[src/rtl/display_pkg.sv]
// Shared seven-segment definitions: segment bit positions, hex glyph table
// and a helper for sizing prescaler counters.
`default_nettype none

package display_pkg;

  localparam int SEG_A = 0;
  localparam int SEG_B = 1;
  localparam int SEG_C = 2;
  localparam int SEG_D = 3;
  localparam int SEG_E = 4;
  localparam int SEG_F = 5;
  localparam int SEG_G = 6;
  localparam int SEG_W = 7;

  typedef logic [SEG_W-1:0] seg_t;

  // Index 15 first: entry n lights the glyph for hex digit n (gfedcba, active-high).
  localparam seg_t [15:0] SEG_TABLE = {
    7'h71, 7'h79, 7'h5E, 7'h39, 7'h7C, 7'h77, 7'h6F, 7'h7F,
    7'h07, 7'h7D, 7'h6D, 7'h66, 7'h4F, 7'h5B, 7'h06, 7'h3F
  };

  // Counter width for a 0..div-1 prescaler; a divide of 1 still needs one bit.
  function automatic int unsigned div_width(input int unsigned div);
    return (div > 1) ? $clog2(div) : 1;
  endfunction

endpackage

`default_nettype wire

[src/rtl/seven_segment_decoder.sv]
// Purely combinational hex digit to seven-segment pattern lookup.
`default_nettype none

module seven_segment_decoder
  import display_pkg::*;
(
  input  logic [3:0] hex,
  output seg_t       seg
);

  assign seg = SEG_TABLE[hex];

endmodule

`default_nettype wire

[config.mk]
export PLATFORM = asap7
export DESIGN_NAME = seven_segment_decoder
export DESIGN_NICKNAME = d
export VERILOG_FILES = /design/src/rtl/display_pkg.sv /design/src/rtl/seven_segment_decoder.sv
export SDC_FILE = /design/constraint.sdc
export NUM_CORES = 1
export LEC_CHECK = 0
export BUFFER_PORTS_ARGS = -buffer_cell BUFx2_ASAP7_75t_R
export CELL_PAD_IN_SITES_DETAIL_PLACEMENT = 1
export CELL_PAD_IN_SITES_GLOBAL_PLACEMENT = 2
export CORE_AREA = 1 1 5.1 5.3
export CORNER = WC
export DETAILED_ROUTE_END_ITERATION = 10
export DIE_AREA = 0 0 6.1 6.3
export GPL_ROUTABILITY_DRIVEN = 0
export PLACE_DENSITY_LB_ADDON = 0.1
export SLEW_MARGIN = 5
export SYNTH_ARGS = -nofsm -noshare
export SYNTH_HDL_FRONTEND = slang
export SYNTH_SLANG_ARGS = --single-unit
[constraint.sdc]
# times in ps, capacitances in fF
create_clock -name vclk -period 403
set_input_delay 80.6 -clock vclk [all_inputs]
set_output_delay 80.6 -clock vclk [all_outputs]
set_load 5 [all_outputs]
==> metrics.md, run 1 <==
| Metric | Value |
|---|---|
| Via count | `389` |
| Total GRT Usage | `0.03112` |
| FF+latch count | `0` |
| Post-DP Area | `5.293 um^2` |
| Synth Warn # | `1` |
| Commonest non-fill, non-tap cells in the layout | `BUFx2, OR3x1, OA211x2` |
| Commonest non-fill, non-tap cell in the layout | `BUFx2` |
| Clock Buffer Count | `0` |
| Die height | `6.300 um` |
| Synth area leaders | `OR3x1, OA211x2, OR4x1, OR4x2, OA21x2` |
| PD cells | `2275 nW/um^2` |
| Synth area leader | `OR3x1` |
| Hold Crit Class | `in -> out` |
| Layout cell share with drive strength beyond 1 | `0.6200` |
| First-pass GRT wire length | `161 um` |
| Final ANT Viol Nets | `0` |
| Final setup margin | `11.43 ps` |
| Tcrit/Tclk final | `0.9716` |
| Drt pass-1 iters | `2` |
| Status | `completed` |
| VDD IR max | `0.3484 mV` |
| Syn Nets | `40` |
| Minimum clock period after layout | `391.6 ps` |
| Tightest Pin Transition | `63.17 ps` |
| Setup TNS | `0 ps` |
| Slew margin rel. | `0.8026` |
| Starting Density | `0.2151` |
| Leak | `0.05219 uW` |
| Mean Syn Cell Area | `0.09800 um^2` |
| Post-CTS setup buffers | `0` |
| Die Wd | `6.100 um` |
| Port bufs | `11` |
| Critical Path Fanout Max | `10` |
| Worst EP arrival | `311 ps` |
| Crit-path cells | `BUFx2 -> OR3x1 -> OA211x2 -> OR3x1 -> BUFx2` |
| Grt ovf | `0` |
| Final Hold Viols | `0` |
| Critical path buffers and inverters | `2` |
| Startpoint class of the critical path | `primary input` |
| DRC violations left | `0` |
| Critical path class | `in -> out` |
| Fmax achieved | `2.554 GHz` |
| Dpl ws | `10.09 ps` |
| Critical path's top delay family | `simple AND/OR/NAND/NOR gates` |
| Resized cells post-CTS | `0` |
| Final Util | `0.3227` |
| Top-area cell type share of the netlist area | `0.1736` |
| CP Capture Type | `output port` |
| CORE AREA | `16.40 um^2` |
| Dpl hpwl | `85 um` |
| Final slew viol count | `0` |
| Required time of the critical path | `322 ps` |
| Drt initial violations | `10` |
| Unrepaired setup endpoints after global routing | `no` |
| Num ports | `11` |
| Area grow syn2layout | `50.02%` |
| Number of global-route vias before repair | `403` |
| Cell variety after synth | `17` |
| Nets | `56` |
| Register area | `0 um^2` |
| Die area | `38.43 um^2` |
| Sequential fraction of the synthesis area | `0` |
| Vias per cell | `4.863` |
| Post-Synthesis Cell Area | `3.528 um^2` |
| Final instance area | `5.293 um^2` |
| Post-Route WL | `99 um` |
| Final setup vio count | `0` |
| Largest net degree at the start of global routing | `11` |
| ANT cells | `0` |
| Core Rows | `15` |
| Cells after synthesis | `36` |
| Critical Path Max Stage Delay | `53 ps` |
| Max Cap Viol | `0` |
| # hold bufs at CTS | `0` |
| DR WL/cell | `1.238 um` |
| Slowest cell on crit path | `OA211x2` |
-- final cells by class --
type	count	area (um^2)
Fill cell	121	11.11
Multi-Input combinational cell	28	2.872
Timing Repair Buffer	18	1.327
Tap cell	30	0.8748
Inverter	4	0.2187
-- synthesized netlist by cell type, drive strengths merged --
| cell type | number |
|---|---|
| OA21 | 2 |
| NAND2 | 2 |
| XOR2 | 1 |
| MAJ | 1 |
| OA211 | 5 |
| BUF | 4 |
| AO21 | 1 |
| OR4 | 5 |
| AOI21 | 1 |
| OR3 | 7 |
| AND3 | 2 |
| AND2 | 1 |
| INV | 4 |
-- through the flow --
| step | instances | power, uW | hold slack [ps] |
|---|---|---|---|
| after floorplan | 36 | 9.254 | 212.9 |
| after global placement | 80 | 12.07 | 279.7 |
| after detailed placement | 80 | 12.20 | 281.1 |
| after CTS | 80 | 12.23 | 281.5 |
| after global routing | 80 | 12.60 | 285.0 |
| final | 80 | 12.04 | 281.3 |
-- power breakdown --
| group | leakage (uW) | switching, uW | internal, uW |
|---|---|---|---|
| Clock | 0 | 0 | 0 |
| Combinational | 0.0522 | 6.63 | 5.35 |
| Sequential | 0 | 0 | 0 |
| Total | 0.0522 | 6.63 | 5.35 |
-- worst min-delay path: stages --
cell     delay (ps)
BUFx2            24
BUFx2            37
AOI21x1          17
BUFx2            40
-- per-layer routing --
layer  routed length, um  vias to the layer above  track usage
M7                     0                        -            0
M6                     0                        0            0
M5                     4                        0     0.006529
M4                     6                        6      0.01147
M3                    53                       11      0.07079
M2                    36                      210      0.06002
M1                     -                      162            -
-- worst paths after layout --
kind	startpoint	endpoint	slack, ps	depth (start not counted)
worst max-delay path	hex[3]	seg[3]	11	5
worst min-delay path	hex[0]	seg[4]	281	4
-- logic make-up (layout without fill, tap and decap cells) --
group,count (synthesis),after routing,share of synthesized area
adders and majority gates,1,1,0.03719
AOI/OAI and AO/OA,9,9,0.2810
and+or+nand+nor,17,17,0.4504
xor gates and xnor gates,1,1,0.04545
buffers and inverters,8,22,0.1860
No activity file was read; power rests on OpenSTA's default activity.
==> run 2, diff against run 1 <==
==> constraint.sdc (replaced) <==
# times in ps, capacitances in fF
create_clock -name vclk -period 320
set_input_delay 64 -clock vclk [all_inputs]
set_output_delay 64 -clock vclk [all_outputs]
set_load 5 [all_outputs]
==> run 2 against run 1 <==
Net effect:
- first-iteration DRC count is 100% lower
- die area unchanged
- critical path type unchanged
- hold slack lost 60 ps
- global-route usage is 0.077 points lower
- highest routed layer unchanged
- combinational power rose by 82%
- the run now ends with setup timing unresolved
- largest cell class is now non-clock buffers
- design area grew 39%
- total power is 81% higher
- sequential share of layout area unchanged
- clock-buffer cell count unchanged
- via count is 11% higher
==> metrics.md, run 2 (same netlist as run 1, synthesis figures left out) <==
| Metric | Value |
|---|---|
| Status | `complete, but fails checks` |
| Failing checks | `setup timing` |
| First-pass GRT wire length | `161 um` |
| CORE AREA | `16.40 um^2` |
| Slew margin rel. | `0.8564` |
| Via count | `432` |
| Total placed cells including tap cells | `86` |
| Vias per cell | `4.966` |
| Most used routing layer in global routing | `M3` |
| # hold bufs at CTS | `0` |
| WHS | `221.7 ps` |
| Fillers | `119` |
| Hold Crit Class | `in -> out` |
| ANT cells | `0` |
| Die Wd | `6.100 um` |
| Critical Path Fanout Max | `4` |
| Num ports | `11` |
| Largest net degree at the start of global routing | `8` |
| CP Capture Type | `output port` |
| Tcrit/Tclk final | `1.013` |
| PD cells | `2954 nW/um^2` |
| VDD IR max | `0.5846 mV` |
| Post-Layout Cell Count | `87` |
| Final slew viol count | `0` |
| Port bufs | `11` |
| Area grow syn2layout | `109.1%` |
| Final instance area | `7.377 um^2` |
| Final ANT Viol Nets | `0` |
| Switching pwr | `9.376 uW` |
| Commonest non-fill, non-tap cells in the layout | `OR3x1, BUFx2, BUFx12f, BUFx3, OA211x2` |
| Starting Density | `0.2151` |
| Clock Buffer Count | `0` |
| Tightest Pin Transition | `45.95 ps` |
| Drt pass-1 iters | `1` |
| DRC violations left | `0` |
| Final Hold Viols | `0` |
| Drt initial violations | `0` |
| Max Cap Viol | `0` |
| FF+latch count | `0` |
| Post-Route WL | `104 um` |
| Crit path launch | `hex[3]` |
| Final setup vio count | `1` |
| Die area | `38.43 um^2` |
| Share of power burned in registers | `0` |
| Nets | `63` |
| Dpl hpwl | `85.40 um` |
| DR WL/cell | `1.195 um` |
| Worst EP arrival | `260 ps` |
| Critical path class | `in -> out` |
| Clock power frac | `0` |
| Core Rows | `15` |
| Leak | `0.09890 uW` |
| Register area | `0 um^2` |
| M2 Use GR | `0.06409` |
| Unrepaired setup endpoints after global routing | `yes` |
| Gate power share | `1.000` |
| Footprint of the multi-input gates | `2.872 um^2` |
| Required time of the critical path | `256 ps` |
| M3 global-route usage | `0.06509` |
| Total GRT Usage | `0.03036` |
| Post-DP Area | `5.978 um^2` |
| Fmax achieved | `3.085 GHz` |
| Sw frac | `0.4302` |
| Startpoint class of the critical path | `primary input` |
| Die height | `6.300 um` |
| Grt ovf | `0` |
| GR Util M4 | `0.01147` |
| Cell Int Power | `12.32 uW` |
| HP Start | `hex[0]` |
| Pwr Total | `21.79 uW` |
| Minimum clock period after layout | `324.1 ps` |
| Number of global-route vias before repair | `416` |
| Final setup margin | `-4.128 ps` |
| Layout cell share with drive strength beyond 1 | `0.7018` |
| Post-CTS setup buffers | `0` |
==> run 2: cell count changes in the layout (fill, tap and decap cells not counted), sizes merged <==
cell,delta
BUF,+6
INV,+1
==> run 2: critical path, stage by stage <==
cell	delay [ps]
BUFx12f	21
OR3x1	42
OA211x2	53
OR3x1	42
BUFx3	37
==> run 2: final timing paths <==
path	cells past startpoint	to
min	4	seg[4]
max	5	seg[3]
==> run 2: power by group through the flow <==
stage	Sequential, uW	Clock (uW)	Combinational, uW
after floorplan	0	0	12.0
after global placement	0	0	16.9
after detailed placement	0	0	17.1
after CTS	0	0	21.0
after global routing	0	0	22.4
final	0	0	21.8
==> run 2: repair_timing <==
action,CTS,global route
cloned,1,0
pin swaps,6,6
setup endpoints to repair,7,4
resized for setup,30,4
==> run 2: layer usage <==
metal  share of wire  vias to the layer above  routed length, um
M7                 0                        -                  0
M2              0.38                      239                 40
M5             0.019                        0                  2
M3              0.50                       13                 52
M4             0.077                        4                  8
M6                 0                        0                  0
M1                 -                      176                  -
==> run 2: area by class of cell <==
cell class | instances | share of cell area
inverters | 4 | 0.03557
multi-input cells | 28 | 0.3893
repair inverters | 1 | 0.007905
well taps | 30 | 0.1186
repair buffers | 24 | 0.4486
==> run 2: metrics by stage <==
stage                     worst slack, ps    util  setup TNS (ps)
after global placement             -30.36  0.3644          -156.9
after global routing               -6.894  0.4498          -12.35
final                              -4.128  0.4498          -4.128
after CTS                          -9.197  0.4320          -9.197
after floorplan                     2.234       -               0
after detailed placement           -29.81  0.3644          -164.0
==> run 3, diff against run 2 <==
--- a/config.mk
+++ b/config.mk
@@ -13,6 +13,7 @@
 export DETAILED_ROUTE_END_ITERATION = 10
 export DIE_AREA = 0 0 6.1 6.3
 export GPL_ROUTABILITY_DRIVEN = 0
+export GPL_TIMING_DRIVEN = 0
 export PLACE_DENSITY_LB_ADDON = 0.1
 export SLEW_MARGIN = 5
 export SYNTH_ARGS = -nofsm -noshare
==> run 3 against run 2 <==
Net effect:
- the flow still finishes with violations (setup timing)
- first-iteration DRC count grew 3
- design area shrank 3.6%
- global-route usage is essentially flat
- critical path type unchanged
==> metrics.md, run 3 (same netlist as run 1, synthesis figures left out) <==
| Metric | Value |
|---|---|
| Status | `complete, but fails checks` |
| Failing checks | `setup timing` |
| # hold bufs at CTS | `0` |
| Final instance area | `7.115 um^2` |
| Crit-path cells | `BUFx12f -> BUFx12f -> OR3x1 -> OA211x2 -> OR3x1 -> BUFx3` |
| Footprint of the multi-input gates | `2.989 um^2` |
| Gate power share | `1.000` |
| Final setup vio count | `5` |
| Vias per cell | `4.819` |
| Startpoint class of the critical path | `primary input` |
| Pwr Total | `21.40 uW` |
| Dpl hpwl | `69.70 um` |
| Cell Int Power | `11.91 uW` |
| Minimum clock period after layout | `348.9 ps` |
| Unrepaired setup endpoints after global routing | `yes` |
| Port bufs | `10` |
| Critical path class | `in -> out` |
| Hold Crit Class | `in -> out` |
| Share of power burned in registers | `0` |
| DRC violations left | `0` |
| Leak | `0.09499 uW` |
| DR WL/cell | `1.169 um` |
| Final Util | `0.4338` |
| Dpl ws | `-63.13 ps` |
| Required time of the critical path | `256 ps` |
| CORE AREA | `16.40 um^2` |
| Number of global-route vias before repair | `394` |
| Die area | `38.43 um^2` |
| Post-Route WL | `97 um` |
| Post-Layout Cell Count | `83` |
| Clock power frac | `0` |
| Final ANT Viol Nets | `0` |
| Final Hold Viols | `0` |
| Layout cell share with drive strength beyond 1 | `0.6981` |
| Drt initial violations | `3` |
| Tightest Pin Transition | `47.37 ps` |
| Grt ovf | `0` |
| Register area | `0 um^2` |
| Die height | `6.300 um` |
| Clock Buffer Count | `0` |
| Nets | `59` |
| Die Wd | `6.100 um` |
| Total GRT Usage | `0.03016` |
| Slowest cell on crit path | `OA211x2` |
| Fillers | `118` |
| Final slew viol count | `0` |
| Slew margin rel. | `0.8520` |
| Post-DP Area | `5.190 um^2` |
| First-pass GRT wire length | `161 um` |
| Num ports | `11` |
| PD cells | `3007 nW/um^2` |
| Core Rows | `15` |
| Total placed cells including tap cells | `76` |
| Max Cap Viol | `0` |
| Via count | `400` |
| Critical Path Max Stage Delay | `53 ps` |
| Starting Density | `0.2151` |
| ANT cells | `0` |
| VDD IR max | `0.6144 mV` |
| Critical Path Fanout Max | `5` |
| Sw frac | `0.4391` |
| CP Capture Type | `output port` |
| FF+latch count | `0` |
| Commonest non-fill, non-tap cells in the layout | `OR3x1, BUFx3, BUFx12f, OA211x2, BUFx6f` |
| Final setup margin | `-28.85 ps` |
| Tcrit/Tclk final | `1.090` |
| Worst EP arrival | `285 ps` |
| Fmax achieved | `2.867 GHz` |
| Drt pass-1 iters | `2` |
| Switching pwr | `9.396 uW` |
| Largest net degree at the start of global routing | `10` |
| Area grow syn2layout | `101.7%` |
==> run 3: cell types whose count changed in the layout (fill, tap and decap cells not counted), sizes merged <==
cell	before	now
INV	5	4
BUF	24	21
==> run 3: final cells by class <==
| cell class | count | area share |
|---|---|---|
| plain buffers | 3 | 0.09016 |
| well taps | 30 | 0.1230 |
| multi-input cells | 28 | 0.4201 |
| inverters | 4 | 0.04098 |
| repair buffers | 18 | 0.3258 |
==> run 3: critical path: cells and delay by family <==
family                 cells  cell delay [ps]
and+or+nand+nor            2               85
buffers and inverters      3               81
AOI/OAI and AO/OA          1               53
==> run 3: through the flow <==
step           hold slack [ps]  setup TNS [ps]
6_report                 217.0          -82.56
5_1_grt                  220.9          -104.8
4_1_cts                  217.5          -74.79
3_5_place_dp             231.4          -288.6
3_3_place_gp             230.4          -269.1
2_1_floorplan            179.7               0
==> run 3: metal layers <==
layer,vias up,GRT usage,routed length [um]
M4,4,0.01032,7
M5,0,0.004353,2
M6,0,0,0
M7,-,0,0
M1,168,-,-
M3,14,0.06591,46
M2,214,0.06409,41
==> run 3: power by group through the flow <==
stage	clock (uW)	sequential (uW)	combinational (uW)
after global routing	0	0	22.1
final	0	0	21.4
after detailed placement	0	0	15.6
after global placement	0	0	15.4
after floorplan	0	0	12.0
after CTS	0	0	21.0
==> run 3: final timing paths <==
path | startpoint | end | slack, ps | cells after the start
setup / recovery | hex[0] | seg[3] | -29 | 6
hold / removal | hex[3] | seg[4] | 217 | 4
==> run 3: repair_timing <==
action,in CTS,in global routing
pin swaps,9,5
cloned,0,0
setup endpoints to repair,7,7
gates resized for setup,34,2
setup buffers,6,2
